===== config.mk =====
export PLATFORM = asap7
export DESIGN_NAME = instr_seq_fsm_flat
export DESIGN_NICKNAME = d
export VERILOG_FILES = /design/src/rtl/risc_ctrl_pkg.sv /design/src/rtl/instr_seq_fsm_if.sv /design/src/rtl/opcode_classifier.sv /design/src/rtl/instr_seq_fsm.sv /design/src/flat_wrapper.sv
export SDC_FILE = /design/constraint.sdc
export NUM_CORES = 1
export LEC_CHECK = 0
export BUFFER_PORTS_ARGS = -buffer_cell BUFx2_ASAP7_75t_R
export CAP_MARGIN = 20
export CORE_MARGIN = 0.75
export CORE_UTILIZATION = 49
export CORNER = WC
export CTS_BUF_LIST = BUFx8_ASAP7_75t_R BUFx16f_ASAP7_75t_R
export DETAILED_ROUTE_END_ITERATION = 8
export MAX_ROUTING_LAYER = M5
export PLACE_DENSITY = 0.73
export SLEW_MARGIN = 20
export SYNTH_ARGS = -nofsm -noshare
export SYNTH_HDL_FRONTEND = slang
export SYNTH_SLANG_ARGS = --single-unit
export TNS_END_PERCENT = 30

===== constraint.sdc =====
# times in ps, capacitances in fF
create_clock -name clk -period 715 [get_ports clk]
set_clock_uncertainty 15 [all_clocks]
set_input_delay 107.25 -clock clk [delete_from_list [all_inputs] [get_ports clk]]
set_output_delay 107.25 -clock clk [all_outputs]
set_load 1 [all_outputs]

===== src/rtl/risc_ctrl_pkg.sv =====
// Shared definitions for the RISC control path: phase encoding, opcodes and
// the opcode-class encoding latched by the instruction sequencer.
package risc_ctrl_pkg;

    typedef enum logic [2:0] {
        PhFetch  = 3'd0,
        PhDecode = 3'd1,
        PhExec   = 3'd2,
        PhMem    = 3'd3,
        PhWb     = 3'd4,
        PhTrap   = 3'd5
    } phase_e;

    typedef enum logic [2:0] {
        ClsOther   = 3'd0,
        ClsLoad    = 3'd1,
        ClsStore   = 3'd2,
        ClsMul     = 3'd3,
        ClsDiv     = 3'd4,
        ClsIllegal = 3'd5
    } op_cls_e;

    localparam logic [5:0] OP_LD   = 6'h18;
    localparam logic [5:0] OP_ST   = 6'h19;
    localparam logic [5:0] OP_JMP  = 6'h1B;
    localparam logic [5:0] OP_BEQ  = 6'h1D;
    localparam logic [5:0] OP_BNE  = 6'h1E;
    localparam logic [5:0] OP_LDR  = 6'h1F;
    localparam logic [5:0] OP_ADD  = 6'h20;
    localparam logic [5:0] OP_MUL  = 6'h22;
    localparam logic [5:0] OP_DIV  = 6'h23;
    localparam logic [5:0] OP_MULC = 6'h32;
    localparam logic [5:0] OP_DIVC = 6'h33;

    typedef struct packed {
        logic legal;
        logic is_load;
        logic is_store;
        logic is_mul;
        logic is_div;
    } op_info_t;

    // Collapse classifier flags into the single class the sequencer stores.
    function automatic op_cls_e op_class(op_info_t info);
        if (!info.legal)        return ClsIllegal;
        else if (info.is_load)  return ClsLoad;
        else if (info.is_store) return ClsStore;
        else if (info.is_mul)   return ClsMul;
        else if (info.is_div)   return ClsDiv;
        else                    return ClsOther;
    endfunction

endpackage


===== src/rtl/instr_seq_fsm_if.sv =====
// Sequencer <-> core handshake bundle: opcode/acks in, phase strobes and
// retired count out, plus a debug preload for the retired counter.
interface instr_seq_fsm_if;
    logic [5:0]  opcode;
    logic        imem_ack;
    logic        dmem_ack;
    logic        ret_load;
    logic [31:0] ret_value;

    logic        imem_req;
    logic        dmem_req;
    logic        ir_en;
    logic        pc_en;
    logic        werf_en;
    logic        wr_en;
    logic        trap;
    logic [2:0]  phase;
    logic [31:0] retired;

    modport master (
        input  opcode, imem_ack, dmem_ack, ret_load, ret_value,
        output imem_req, dmem_req, ir_en, pc_en, werf_en, wr_en, trap, phase, retired
    );

    modport slave (
        output opcode, imem_ack, dmem_ack, ret_load, ret_value,
        input  imem_req, dmem_req, ir_en, pc_en, werf_en, wr_en, trap, phase, retired
    );
endinterface


===== src/rtl/opcode_classifier.sv =====
// Combinational opcode decoder: legality plus load/store/mul/div flags.
// Also used by the control ROM consistency checks.
module opcode_classifier
    import risc_ctrl_pkg::*;
(
    input  logic [5:0] opcode,
    output op_info_t   info
);

    always_comb begin
        info = '0;
        case (opcode)
            OP_LD, OP_LDR: begin
                info.legal   = 1'b1;
                info.is_load = 1'b1;
            end
            OP_ST: begin
                info.legal    = 1'b1;
                info.is_store = 1'b1;
            end
            OP_JMP, OP_BEQ, OP_BNE: info.legal = 1'b1;
            OP_MUL, OP_MULC: begin
                info.legal  = 1'b1;
                info.is_mul = 1'b1;
            end
            OP_DIV, OP_DIVC: begin
                info.legal  = 1'b1;
                info.is_div = 1'b1;
            end
            // ALU blocks 0x20-0x2F / 0x30-0x3F: holes at x7, xB and xF.
            default: info.legal = opcode[5] && (opcode[2:0] != 3'b111) &&
                                  (opcode[3:0] != 4'hB);
        endcase
    end

endmodule


===== src/rtl/instr_seq_fsm.sv =====
// Multicycle instruction sequencer: FETCH/DECODE/EXEC/MEM/WB/TRAP phases,
// memory handshakes, multi-cycle MUL/DIV hold and phase-gated write strobes.
module instr_seq_fsm
    import risc_ctrl_pkg::*;
#(
    parameter int unsigned MUL_CYCLES = 4,
    parameter int unsigned DIV_CYCLES = 16
) (
    input  logic              clk,
    input  logic              rst,
    instr_seq_fsm_if.master   bus
);

    localparam logic [15:0] MulLat = 16'(MUL_CYCLES);
    localparam logic [15:0] DivLat = 16'(DIV_CYCLES);

    phase_e      state_q, state_d;
    op_cls_e     cls_q, cls_d;
    logic [15:0] cnt_q, cnt_d;
    logic [31:0] retired_q, retired_d;
    op_info_t    info;

    logic imem_req, dmem_req, ir_en, pc_en, werf_en, wr_en, trap;

    opcode_classifier u_classifier (
        .opcode (bus.opcode),
        .info   (info)
    );

    always_ff @(posedge clk or posedge rst) begin
        if (rst) begin
            state_q   <= PhFetch;
            cls_q     <= ClsOther;
            cnt_q     <= '0;
            retired_q <= '0;
        end else begin
            state_q   <= state_d;
            cls_q     <= cls_d;
            cnt_q     <= cnt_d;
            retired_q <= retired_d;
        end
    end

    always_comb begin
        state_d  = state_q;
        cls_d    = cls_q;
        cnt_d    = cnt_q;
        imem_req = 1'b0;
        dmem_req = 1'b0;
        ir_en    = 1'b0;
        pc_en    = 1'b0;
        werf_en  = 1'b0;
        wr_en    = 1'b0;
        trap     = 1'b0;
        case (state_q)
            PhFetch: begin
                imem_req = 1'b1;
                if (bus.imem_ack) begin
                    ir_en   = 1'b1;
                    state_d = PhDecode;
                end
            end
            PhDecode: begin
                cls_d = op_class(info);
                case (cls_d)
                    ClsMul:  cnt_d = MulLat;
                    ClsDiv:  cnt_d = DivLat;
                    default: cnt_d = 16'd1;
                endcase
                state_d = (cls_d == ClsIllegal) ? PhTrap : PhExec;
            end
            PhExec: begin
                if (cnt_q != 16'd0) cnt_d = cnt_q - 16'd1;
                if (cnt_q <= 16'd1) begin
                    state_d = (cls_q == ClsLoad || cls_q == ClsStore) ? PhMem : PhWb;
                end
            end
            PhMem: begin
                dmem_req = 1'b1;
                wr_en    = (cls_q == ClsStore);
                if (bus.dmem_ack) begin
                    if (cls_q == ClsStore) begin
                        pc_en   = 1'b1;
                        state_d = PhFetch;
                    end else begin
                        state_d = PhWb;
                    end
                end
            end
            PhWb: begin
                werf_en = 1'b1;
                pc_en   = 1'b1;
                state_d = PhFetch;
            end
            PhTrap: begin
                // XP save: the trap reuses the register-file write port.
                trap    = 1'b1;
                pc_en   = 1'b1;
                werf_en = 1'b1;
                state_d = PhFetch;
            end
            default: state_d = PhFetch;
        endcase
    end

    always_comb begin
        retired_d = retired_q;
        if (bus.ret_load) begin
            retired_d = bus.ret_value;
        end else if (pc_en) begin
            retired_d = retired_q + 32'd1;
        end
    end

    // Gate with reset so a mid-instruction reset kills strobes immediately.
    assign bus.imem_req = imem_req & ~rst;
    assign bus.dmem_req = dmem_req & ~rst;
    assign bus.ir_en    = ir_en    & ~rst;
    assign bus.pc_en    = pc_en    & ~rst;
    assign bus.werf_en  = werf_en  & ~rst;
    assign bus.wr_en    = wr_en    & ~rst;
    assign bus.trap     = trap     & ~rst;
    assign bus.phase    = rst ? 3'd0 : state_q;
    assign bus.retired  = retired_q;

endmodule


===== src/flat_wrapper.sv =====
// flat-port wrapper written by rule: the top's interface ports become plain ports
module instr_seq_fsm_flat import risc_ctrl_pkg::*;
#(
    parameter int unsigned MUL_CYCLES = 4,
    parameter int unsigned DIV_CYCLES = 16
)
  (clk, rst, bus_opcode, bus_imem_ack, bus_dmem_ack, bus_ret_load, bus_ret_value, bus_imem_req, bus_dmem_req, bus_ir_en, bus_pc_en, bus_werf_en, bus_wr_en, bus_trap, bus_phase, bus_retired);
  instr_seq_fsm_if bus_i ();
  input  logic clk;
  input  logic rst;
  input wire logic [$bits(bus_i.opcode)-1:0] bus_opcode;
  input wire logic [$bits(bus_i.imem_ack)-1:0] bus_imem_ack;
  input wire logic [$bits(bus_i.dmem_ack)-1:0] bus_dmem_ack;
  input wire logic [$bits(bus_i.ret_load)-1:0] bus_ret_load;
  input wire logic [$bits(bus_i.ret_value)-1:0] bus_ret_value;
  output wire logic [$bits(bus_i.imem_req)-1:0] bus_imem_req;
  output wire logic [$bits(bus_i.dmem_req)-1:0] bus_dmem_req;
  output wire logic [$bits(bus_i.ir_en)-1:0] bus_ir_en;
  output wire logic [$bits(bus_i.pc_en)-1:0] bus_pc_en;
  output wire logic [$bits(bus_i.werf_en)-1:0] bus_werf_en;
  output wire logic [$bits(bus_i.wr_en)-1:0] bus_wr_en;
  output wire logic [$bits(bus_i.trap)-1:0] bus_trap;
  output wire logic [$bits(bus_i.phase)-1:0] bus_phase;
  output wire logic [$bits(bus_i.retired)-1:0] bus_retired;
  assign bus_i.opcode = bus_opcode;
  assign bus_i.imem_ack = bus_imem_ack;
  assign bus_i.dmem_ack = bus_dmem_ack;
  assign bus_i.ret_load = bus_ret_load;
  assign bus_i.ret_value = bus_ret_value;
  assign bus_imem_req = bus_i.imem_req;
  assign bus_dmem_req = bus_i.dmem_req;
  assign bus_ir_en = bus_i.ir_en;
  assign bus_pc_en = bus_i.pc_en;
  assign bus_werf_en = bus_i.werf_en;
  assign bus_wr_en = bus_i.wr_en;
  assign bus_trap = bus_i.trap;
  assign bus_phase = bus_i.phase;
  assign bus_retired = bus_i.retired;
  instr_seq_fsm #(.MUL_CYCLES(MUL_CYCLES), .DIV_CYCLES(DIV_CYCLES)) u_core (.clk(clk), .rst(rst), .bus(bus_i));
endmodule

==> impl_metrics.csv, run 1 <==
group,metric,value,unit
run_status,status,"finished clean",
cells_and_area,syn_to_final_growth,17.51,%
cells_and_area,final_layout_size_suffix_gt1_frac,0.3752,
worst_setup_path,count_of_cells_along_the_worst_register_to_register_path,5,
worst_setup_path,crit_start,"u_core.state_q[0]$_DFFE_PP0P_",
drt,avgRoutedWirePerCell,1.935,um
logic_synthesis,syn-mean-instance-area,0.1372,um^2
logic_synthesis,synth-compound-area-share,0.2676,
cts,cts_num_sinks,54,
power,power.density,4597,nW/um^2
cells_and_area,multi_input_comb_area,33.27,um^2
logic_synthesis,synth.yosys.seq_area_share,0.3502,
sta,worst-slew-pin-transition,210.0,ps
worst_setup_path,setup.worst_path.class,"register to output pin",
worst_setup_path,crit_path_max_fanout,16,
drt,drt-initial-drc-count,86,
sta,period_minus_slack,606.1,ps
sta,timing.final.max_slew_violations,0,
drt,via_count,4504,
die,placementRows,40,
cts,tritoncts.num_buffers,5,
logic_synthesis,yosys.area.top_type_share,0.3502,
logic_synthesis,netlist-cell-type-count,34,
worst_setup_path,timing.reg2reg.setup_slack,163,ps
logic_synthesis,syn-instance-count,426,
cells_and_area,layout.nets,591,
power,relative_contribution_of_the_clock_network_to_total_power,0.148,
cts,cts_hold_buffers,0,
cells_and_area,antenna_cells_inserted,0,
drt,avgViaCountPerCell,7.161,
logic_synthesis,synth_area_leaders,"DFFASRHQNx1_ASAP7_75t_R, AO31x2_ASAP7_75t_R, AND2x2_ASAP7_75t_R",
logic_synthesis,async_flop_share,1.000,
logic_synthesis,synth-simple-area-share,0.2903,
sta,setup_viol_count_final,0,
cts,clk_pin_slew_worst_paths,27,ps
logic_synthesis,yosys_most_used_dff,"DFFASRHQNx1_ASAP7_75t_R",
worst_setup_path,path_cells,"INVx1 -> AND3x1 -> AO22x2 -> AND2x2 -> BUFx2",
die,die-area,154.3,um^2
sta,max_freq,1.650,GHz
worst_setup_path,crit_path_start_kind,"register",
cells_and_area,stdcell_count,629,
job,drv.max_cap_violation_count,0,
die,core_area,117.8,um^2
logic_synthesis,synthMostInstantiatedCell,"INVx1_ASAP7_75t_R",
global_route,grt.total_usage,0.1286,
drt,drc,0,
sta,worst_hold_margin,51.72,ps
cts,clk_latency,72,ps
global_route,globalRoute.totalOverflow,0,
power,internal_power,183.7,uW
global_route,grt_pass1_wl,1.969,mm
cts,clock_tree.htree_level_count,2,
hold_path,holdCritPathClass,"input port to asynchronous set/reset pin",
sta,setup-tns-final,0,ps
cts,maximum_clock_insertion_buffer_count,2,
logic_synthesis,synth_comb_area_leader,"simple AND/OR/NAND/NOR gates",
placement,detailed_placement_wirelength_estimate,907.9,um
logic_synthesis,synth_adder_area_share,0,
cts,cts_root_buf,"BUFx8_ASAP7_75t_R",
power,p_total,315.8,uW
power,power.share.sequential,0.334,
placement,placement.io_buffers,84,
cts,post-cts-setup-buffers,0,
cts,cts.repair.resized,0,
sta,period_utilization,0.8477,
die,die_height,12.42,um
worst_setup_path,arrival,484,ps
worst_setup_path,worst-endpoint-required,593,ps
worst_setup_path,crit_end,"bus_pc_en",
cts,clock_tree_from_tritoncts,"built",
power,sw_frac_of_total,0.4163,
global_route,grt_pass1_vias,4263,
worst_setup_path,max_stage_delay,141,ps
die,io-pin-count,85,
drt,drt_pre_antenna_iters,4,
sta,worst_slew_margin_relative_to_its_limit,0.3437,
die,die_w,12.42,um
power,p_leak,616.2,nW
power,peak_vdd_ir,2.183,mV
logic_synthesis,ys.warnings.count,1,
worst_setup_path,worst_setup_path_end_kind,"output pin",
power,pwr-share-comb,0.518,
worst_setup_path,r2r-end,"u_core.bus.retired[29]$_DFFE_PP0P_",
logic_synthesis,post_synth_xor_area_fraction,0.01098,
placement,dpl.cell_count,621,
drt,drtAntennaViolNets,0,
global_route,grt_max_degree,45,
placement,finalWeightedCongestion,0.6109,
drt,drt-total-wl,1.217,mm
logic_synthesis,synth_commonest_cells,"INVx1_ASAP7_75t_R, DFFASRHQNx1_ASAP7_75t_R, AND2x2_ASAP7_75t_R, AO31x2_ASAP7_75t_R",
power,p_sw,131.5,uW
sta,final_hold_viol_count,0,
die,start_util,0.4962,
logic_synthesis,yosys_register_bits,54,
cells_and_area,seq_area,20.47,um^2
cells_and_area,n_fill_cell,681,
worst_setup_path,slowest_cp_cell,"DFFASRHQNx1_ASAP7_75t_R",
logic_synthesis,synth_area_leader_cell,"DFFASRHQNx1_ASAP7_75t_R",
worst_setup_path,r2r_start,"u_core.bus.retired[3]$_DFFE_PP0P_",
logic_synthesis,total_standard_cell_area_after_synthesis,58.45,um^2
sta,unrepaired_setup_endpoints_after_global_routing,"false",
## registers in the layout (all words and copies together), names as in the netlist
name and flops:
u_core.cls_q 3, u_core.bus.retired 32, u_core.cnt_q 16, u_core.state_q 3
## cell families (layout without fill, tap and decap cells)
| family | after synthesis | after routing |
|---|---|---|
| buf+inv | 84 | 154 |
| compound gates | 104 | 104 |
| xor+xnor | 4 | 4 |
| other cells | 1 | 54 |
| flops | 54 | 54 |
| simple gates | 179 | 179 |
## worst max-delay path, delay by kind of cell, from the launching register on
family / cells / cell delay (ps)
DFF: 1 / 141
and+or+nand+nor: 2 / 103
buffers and inverters: 2 / 84
AOI/OAI and AO/OA: 1 / 79
## placed cells by master, fill, tap and decap left out, drive strengths merged, types with 3 or more instances in the layout
| cell type | Yosys | layout |
|---|---|---|
| BUF | 28 | 96 |
| INV | 56 | 58 |
| DFFASRHQN | 54 | 54 |
| TIEHI | 1 | 54 |
| AND2 | 32 | 32 |
| AO31 | 25 | 25 |
| OR3 | 23 | 23 |
| NOR2 | 23 | 23 |
| AND3 | 21 | 21 |
| AO21 | 21 | 21 |
| NAND2 | 19 | 19 |
| OR4 | 17 | 17 |
| OR5 | 13 | 13 |
| AND4 | 11 | 11 |
| OA21 | 11 | 11 |
| OAI21 | 10 | 10 |
| OR2 | 9 | 9 |
| OA211 | 9 | 9 |
| AND5 | 8 | 8 |
| OA221 | 7 | 7 |
| AOI21 | 5 | 5 |
| AO22 | 5 | 5 |
| XNOR2 | 4 | 4 |
| NOR3 | 3 | 3 |
## routing by layer
layer,wire length (um),vias to the layer above,GRT usage
M2,435,2470,0.2161
M3,622,255,0.2044
M5,53,0,0.03842
M7,0,-,-
M6,0,0,-
M1,-,1722,-
M4,105,57,0.02343
## how the worst min path moves through the flow
stage                                         end  cells after the start                         start
finish              u_core.state_q[2]$_DFFE_PP0P_                      2                           rst
floorplan            u_core.cnt_q[15]$_DFFE_PP0P_                      1  u_core.cnt_q[15]$_DFFE_PP0P_
detailed placement   u_core.cnt_q[15]$_DFFE_PP0P_                      1  u_core.cnt_q[15]$_DFFE_PP0P_
global placement     u_core.cnt_q[15]$_DFFE_PP0P_                      1  u_core.cnt_q[15]$_DFFE_PP0P_
CTS                   u_core.cnt_q[0]$_DFFE_PP0P_                      2                           rst
global route        u_core.state_q[2]$_DFFE_PP0P_                      2                           rst
## layout make-up
class / instances / area share
timing repair buffer: 90 / 0.09573
inverter: 56 / 0.03609
multi-input combinational: 287 / 0.4844
sequential: 54 / 0.2980
tap: 80 / 0.03396
clock inverter: 2 / 0.002123
tie: 54 / 0.03439
clock buffer: 6 / 0.01528
## per-stage QoR
step                        util  area (um^2)  worst slack, ps
after floorplan                -        60.77            78.78
final                     0.5830        68.69            108.9
after global routing      0.5830        68.69            92.31
after detailed placement  0.5729        67.49            169.0
after global placement    0.5729        67.49            179.7
after CTS                 0.5830        68.69            109.4
## power by group through the flow
stage	sequential, mW	clock (mW)	combinational [mW]
2_1_floorplan	0.101	0	0.146
3_3_place_gp	0.106	0	0.161
3_5_place_dp	0.107	0	0.163
4_1_cts	0.105	0.0478	0.163
5_1_grt	0.107	0.0497	0.172
6_report	0.105	0.0467	0.164
Power figures use the tool's default switching activity.
==> run 2: changes to the inputs <==
==> constraint.sdc (replaced) <==
# times in ps, capacitances in fF
create_clock -name clk -period 590 [get_ports clk]
set_clock_uncertainty 15 [all_clocks]
set_input_delay 88.5 -clock clk [delete_from_list [all_inputs] [get_ports clk]]
set_output_delay 88.5 -clock clk [all_outputs]
set_load 1 [all_outputs]
==> run 2 against run 1 <==
Compared with the run above: global-route usage decreased by 0.23 points; clock-buffer cell count decreased by 1; sequential power increased by 20%; wire length decreased by 1.5%; highest routed layer unchanged.
==> impl_metrics.csv, run 2 (synthesized netlist as in run 1, its figures left out) <==
group,metric,value,unit
hold_path,hold_crit_depth,2,
global_route,grt_pass1_wl,1.956,mm
sta,unrepaired_setup_endpoints_after_global_routing,"false",
cells_and_area,seq_area,20.47,um^2
run_status,status,"finished clean",
cells_and_area,layout.nets,599,
cells_and_area,final_cell_mix,"BUFx2_ASAP7_75t_R, INVx1_ASAP7_75t_R, DFFASRHQNx1_ASAP7_75t_R, TIEHIx1_ASAP7_75t_R, AND2x2_ASAP7_75t_R",
cts,cts_num_sinks,54,
die,core_area,117.8,um^2
cts,cts_root_buf,"BUFx8_ASAP7_75t_R",
drt,m4WireLength,94,um
cells_and_area,n_fill_cell,615,
placement,dpl.cell_count,629,
sta,setup-tns-final,0,ps
drt,drt_pre_antenna_iters,2,
cells_and_area,final_layout_size_suffix_gt1_frac,0.3824,
drt,avgRoutedWirePerCell,1.882,um
power,relative_contribution_of_the_clock_network_to_total_power,0.147,
hold_path,timing.hold.worst_endpoint,"u_core.bus.retired[28]$_DFFE_PP0P_",
sta,timing.final.max_slew_violations,0,
cts,clk_latency,73,ps
drt,via_count,4545,
worst_setup_path,r2r_start,"u_core.state_q[2]$_DFFE_PP0P_",
sta,period_utilization,0.9402,
power,p_leak,628.1,nW
sta,setup_viol_count_final,0,
power,p_sw,162.6,uW
drt,drtAntennaViolNets,0,
cts,clock_tree.htree_level_count,2,
drt,detail_route.wirelength.m2,448,um
global_route,globalRoute.totalOverflow,0,
job,drv.max_cap_violation_count,0,
drt,drt-total-wl,1.199,mm
drt,avgViaCountPerCell,7.135,
cells_and_area,final_core_util,0.5887,
die,die-area,154.3,um^2
cells_and_area,syn_to_final_growth,18.66,%
drt,drc,0,
die,io-pin-count,85,
die,start_util,0.4962,
cts,clock_tree_from_tritoncts,"built",
cells_and_area,multi_input_comb_area,33.26,um^2
sta,worst_slew_margin_relative_to_its_limit,0.4553,
cells_and_area,number_of_flip_flops_under_the_largest_register_name,32,
worst_setup_path,arrival,451,ps
hold_path,holdCritStartpoint,"bus_ret_value[28]",
power,power.share.sequential,0.326,
sta,final_hold_viol_count,0,
power,peak_vdd_ir,3.444,mV
cts,cts.repair.resized,0,
worst_setup_path,r2r-end,"u_core.cnt_q[12]$_DFFE_PP0P_",
cts,tritoncts.num_buffers,5,
sta,worst-slew-pin-transition,174.3,ps
drt,drt-initial-drc-count,69,
cells_and_area,antenna_cells_inserted,0,
worst_setup_path,crit_path_max_fanout,10,
global_route,grt_max_degree,56,
die,die_w,12.42,um
worst_setup_path,timing.reg2reg.setup_slack,77,ps
cts,post-cts-setup-buffers,0,
placement,finalWeightedCongestion,0.5909,
power,power.density,5555,nW/um^2
cells_and_area,stdcell_count,637,
worst_setup_path,setup.worst_path.class,"register to output pin",
sta,max_freq,1.803,GHz
global_route,grt.total_usage,0.1263,
worst_setup_path,crit_path_start_kind,"register",
sta,period_minus_slack,554.7,ps
global_route,grt_pass1_vias,4255,
die,die_height,12.42,um
placement,detailed_placement_wirelength_estimate,907.8,um
cts,cts_hold_buffers,0,
cts,clk_pin_slew_worst_paths,32,ps
die,placementRows,40,
hold_path,holdCritPathClass,"input port to register",
cts,maximum_clock_insertion_buffer_count,2,
power,internal_power,222.1,uW
drt,routed-wl-m3,613,um
worst_setup_path,count_of_cells_along_the_worst_register_to_register_path,5,
placement,placement.io_buffers,84,
power,sw_frac_of_total,0.4219,
power,pwr-share-comb,0.527,
worst_setup_path,worst_setup_path_end_kind,"output pin",
cells_and_area,layout_commonest_cell,"BUFx2_ASAP7_75t_R",
worst_setup_path,worst-endpoint-required,487,ps
==> run 2: how the worst max path moves through the flow <==
stage                     slack (ps)                                 end                         startpoint  cells past startpoint
after floorplan                  105  u_core.bus.retired[24]$_DFFE_PP0P_  u_core.bus.retired[5]$_DFFE_PP0P_                      6
after global placement            95        u_core.cnt_q[12]$_DFFE_PP0P_      u_core.state_q[2]$_DFFE_PP0P_                      5
after detailed placement          84        u_core.cnt_q[12]$_DFFE_PP0P_      u_core.state_q[2]$_DFFE_PP0P_                      5
after CTS                         36                           bus_pc_en      u_core.state_q[2]$_DFFE_PP0P_                      4
after global routing              14                           bus_pc_en      u_core.state_q[2]$_DFFE_PP0P_                      4
final                             35                           bus_pc_en      u_core.state_q[2]$_DFFE_PP0P_                      4
==> run 2: metrics by stage <==
step,cell area [um^2],setup WS [ps],power [mW],hold slack [ps]
after floorplan,60.78,104.5,0.2992,63.59
after global placement,68.18,94.95,0.3266,67.11
after detailed placement,68.18,84.26,0.3290,68.74
after CTS,69.36,36.09,0.3855,31.71
after global routing,69.36,13.74,0.4013,31.03
final,69.36,35.27,0.3853,35.86
==> run 2: metal layers <==
metal / global-route usage / part of all wire / vias up
M5: 0.02970 / 0.036 / 0
M2: 0.2166 / 0.37 / 2508
M1: - / - / 1738
M3: 0.2020 / 0.51 / 241
M4: 0.02448 / 0.078 / 58
M7: - / 0 / -
M6: - / 0 / 0
==> run 2: power groups by stage <==
stage,logic [mW],clock network [mW],registers (mW)
after floorplan,0.177,0,0.122
after global placement,0.200,0,0.126
after detailed placement,0.202,0,0.127
after CTS,0.203,0.0573,0.125
after global routing,0.214,0.0599,0.128
final,0.203,0.0566,0.126
==> run 2: critical path, cell delays in order, from the launching register on <==
cell	delay, ps
DFFASRHQNx1_ASAP7_75t_R	142
INVx1_ASAP7_75t_R	60
AO22x1_ASAP7_75t_R	94
AND2x2_ASAP7_75t_R	52
BUFx2_ASAP7_75t_R	28
==> run 2: area by class of cell <==
type                    instances  share of cell area
repair buffers                 98              0.1049
well taps                      80             0.03363
inverters                      56             0.03574
tie cells                      54             0.03406
clock buffers                   5             0.01261
clock inverters                 3            0.004415
flip-flops and latches         54              0.2951
multi-input cells             287              0.4795
==> run 3: changes to the inputs <==
--- a/config.mk
+++ b/config.mk
@@ -7,6 +7,7 @@
 export LEC_CHECK = 0
 export BUFFER_PORTS_ARGS = -buffer_cell BUFx2_ASAP7_75t_R
 export CAP_MARGIN = 20
+export CORE_ASPECT_RATIO = 2
 export CORE_MARGIN = 0.75
 export CORE_UTILIZATION = 49
 export CORNER = WC
==> run 3 against run 2 <==
Compared with the run above: global-route usage up 0.27 points; combinational power up 3%; sequential cell count unchanged; largest cell class unchanged; sequential power about the same.
==> impl_metrics.csv, run 3 (synthesized netlist as in run 1, its figures left out) <==
group,metric,value,unit
run_status,status,"finished clean",
sta,final_hold_viol_count,0,
cts,maximum_clock_insertion_buffer_count,2,
placement,dpl.cell_count,665,
cts,clk_pin_slew_worst_paths,28,ps
placement,placement.io_buffers,84,
drt,drtAntennaViolNets,0,
cts,cts_num_sinks,54,
drt,drt_pre_antenna_iters,4,
job,drv.max_cap_violation_count,0,
cells_and_area,number_of_flip_flops_under_the_largest_register_name,32,
worst_setup_path,crit_family,"flip-flops",
cts,clock_tree.htree_level_count,2,
die,die_w,9.222,um
cts,tritoncts.num_buffers,5,
worst_setup_path,critical_path_buf_inv_count,2,
sta,period_minus_slack,541.5,ps
die,die-area,156.3,um^2
worst_setup_path,crit_cells,5,
worst_setup_path,crit_path_max_fanout,17,
sta,worst_slew_margin_relative_to_its_limit,0.2991,
cells_and_area,layout_commonest_cell,"BUFx2_ASAP7_75t_R",
power,power.density,5483,nW/um^2
global_route,gr-usage-m2,0.1723,
worst_setup_path,setup.worst_path.class,"register to output pin",
cts,cts_hold_buffers,0,
drt,avgViaCountPerCell,6.795,
worst_setup_path,slowest_cp_cell,"DFFASRHQNx1_ASAP7_75t_R",
drt,drt-initial-drc-count,54,
sta,max_freq,1.847,GHz
sta,worst-slew-pin-transition,224.3,ps
sta,timing.final.max_slew_violations,0,
worst_setup_path,arrival,438,ps
cells_and_area,final_core_util,0.6075,
worst_setup_path,max_stage_delay,115,ps
die,io-pin-count,85,
power,p_leak,629.0,nW
worst_setup_path,r2r-end,"u_core.bus.retired[24]$_DFFE_PP0P_",
cells_and_area,syn_to_final_growth,20.50,%
global_route,grt_use_m3,0.2493,
sta,setup-tns-final,0,ps
sta,unrepaired_setup_endpoints_after_global_routing,"false",
cells_and_area,antenna_cells_inserted,0,
sta,period_utilization,0.9178,
worst_setup_path,worst_setup_path_end_kind,"output pin",
cells_and_area,layout.nets,603,
cts,clock_tree_from_tritoncts,"built",
sta,setup_viol_count_final,0,
die,placementRows,56,
placement,finalWeightedCongestion,0.6361,
global_route,grt_max_degree,35,
power,peak_vdd_ir,2.024,mV
cts,clk_latency,71,ps
cells_and_area,final_cell_mix,"BUFx2_ASAP7_75t_R, INVx1_ASAP7_75t_R, DFFASRHQNx1_ASAP7_75t_R, TIEHIx1_ASAP7_75t_R, AND2x2_ASAP7_75t_R",
cts,cts.repair.resized,0,
worst_setup_path,r2r_start,"u_core.bus.retired[7]$_DFFE_PP0P_",
placement,detailed_placement_wirelength_estimate,1.014,mm
cts,cts_root_buf,"BUFx8_ASAP7_75t_R",
cells_and_area,final_layout_size_suffix_gt1_frac,0.3868,
worst_setup_path,worst-endpoint-required,487,ps
sta,worst_hold_margin,27.96,ps
global_route,globalRoute.totalOverflow,0,
cts,post-cts-setup-buffers,0,
drt,via_count,4573,
worst_setup_path,crit_path_start_kind,"register",
die,start_util,0.5041,
worst_setup_path,count_of_cells_along_the_worst_register_to_register_path,5,
drt,drt-total-wl,1.275,mm
cells_and_area,n_fill_cell,661,
global_route,grt_pass1_vias,4315,
die,die_height,16.94,um
die,core_area,115.9,um^2
global_route,globalRoutem4Util,0.01885,
worst_setup_path,timing.reg2reg.setup_slack,83,ps
hold_path,holdCritPathClass,"input port to asynchronous set/reset pin",
drt,drc,0,
sta,final_setup_margin,48.48,ps
global_route,grt.total_usage,0.1290,
cells_and_area,stdcell_count,673,
global_route,busiest_layer,"M3",
global_route,grt_pass1_wl,2.014,mm
worst_setup_path,path_cells,"INVx1 -> AND4x1 -> AO22x2 -> AND2x2 -> BUFx2",
drt,avgRoutedWirePerCell,1.895,um
placement,place_ws,87.24,ps
## run 3: routing by layer
metal / part of all wire / wire, um
M2: 0.30 / 387
M3: 0.59 / 746
M4: 0.071 / 91
M6: 0 / 0
M7: 0 / 0
M5: 0.038 / 48
## run 3: final cells by class
| type | count | area, um^2 | share of cell area |
|---|---|---|---|
| timing repair buffer | 102 | 7.509 | 0.1066 |
| clock inverter | 3 | 0.2041 | 0.002898 |
| multi-input combinational | 287 | 33.27 | 0.4724 |
| tie | 54 | 2.362 | 0.03353 |
| clock buffer | 5 | 0.8748 | 0.01242 |
| tap | 112 | 3.266 | 0.04637 |
| inverter | 56 | 2.479 | 0.03519 |
| sequential | 54 | 20.47 | 0.2906 |
## run 3: report_power, final
group	switching, mW	total [mW]	internal (mW)
Combinational	0.109	0.209	0.0991
Clock	0.0275	0.0517	0.0242
Sequential	0.0260	0.126	0.0998
## run 3: worst reg2reg max path, stage delays in order, from the launching register on
cell	delay, ps
DFFASRHQNx1_ASAP7_75t_R	120
OR4x2_ASAP7_75t_R	91
OR5x1_ASAP7_75t_R	111
OR2x2_ASAP7_75t_R	55
OR5x1_ASAP7_75t_R	76
AO31x2_ASAP7_75t_R	34
## run 3: worst max path at each step
stage	start	end	slack [ps]
after floorplan	u_core.bus.retired[5]$_DFFE_PP0P_	u_core.bus.retired[24]$_DFFE_PP0P_	105
final	u_core.cls_q[1]$_DFFE_PP0P_	bus_pc_en	48
after global routing	u_core.cls_q[1]$_DFFE_PP0P_	bus_pc_en	28
after detailed placement	u_core.bus.retired[7]$_DFFE_PP0P_	u_core.bus.retired[24]$_DFFE_PP0P_	87
after CTS	u_core.cls_q[1]$_DFFE_PP0P_	bus_pc_en	48
after global placement	u_core.bus.retired[7]$_DFFE_PP0P_	u_core.bus.retired[24]$_DFFE_PP0P_	90
## run 3: per-stage QoR
step                instance area [um^2]  total power, mW
floorplan                          60.78           0.2992
global placement                   69.36           0.3311
detailed placement                 69.36           0.3338
CTS                                70.44           0.3856
global route                       70.44           0.4002
finish                             70.44           0.3862
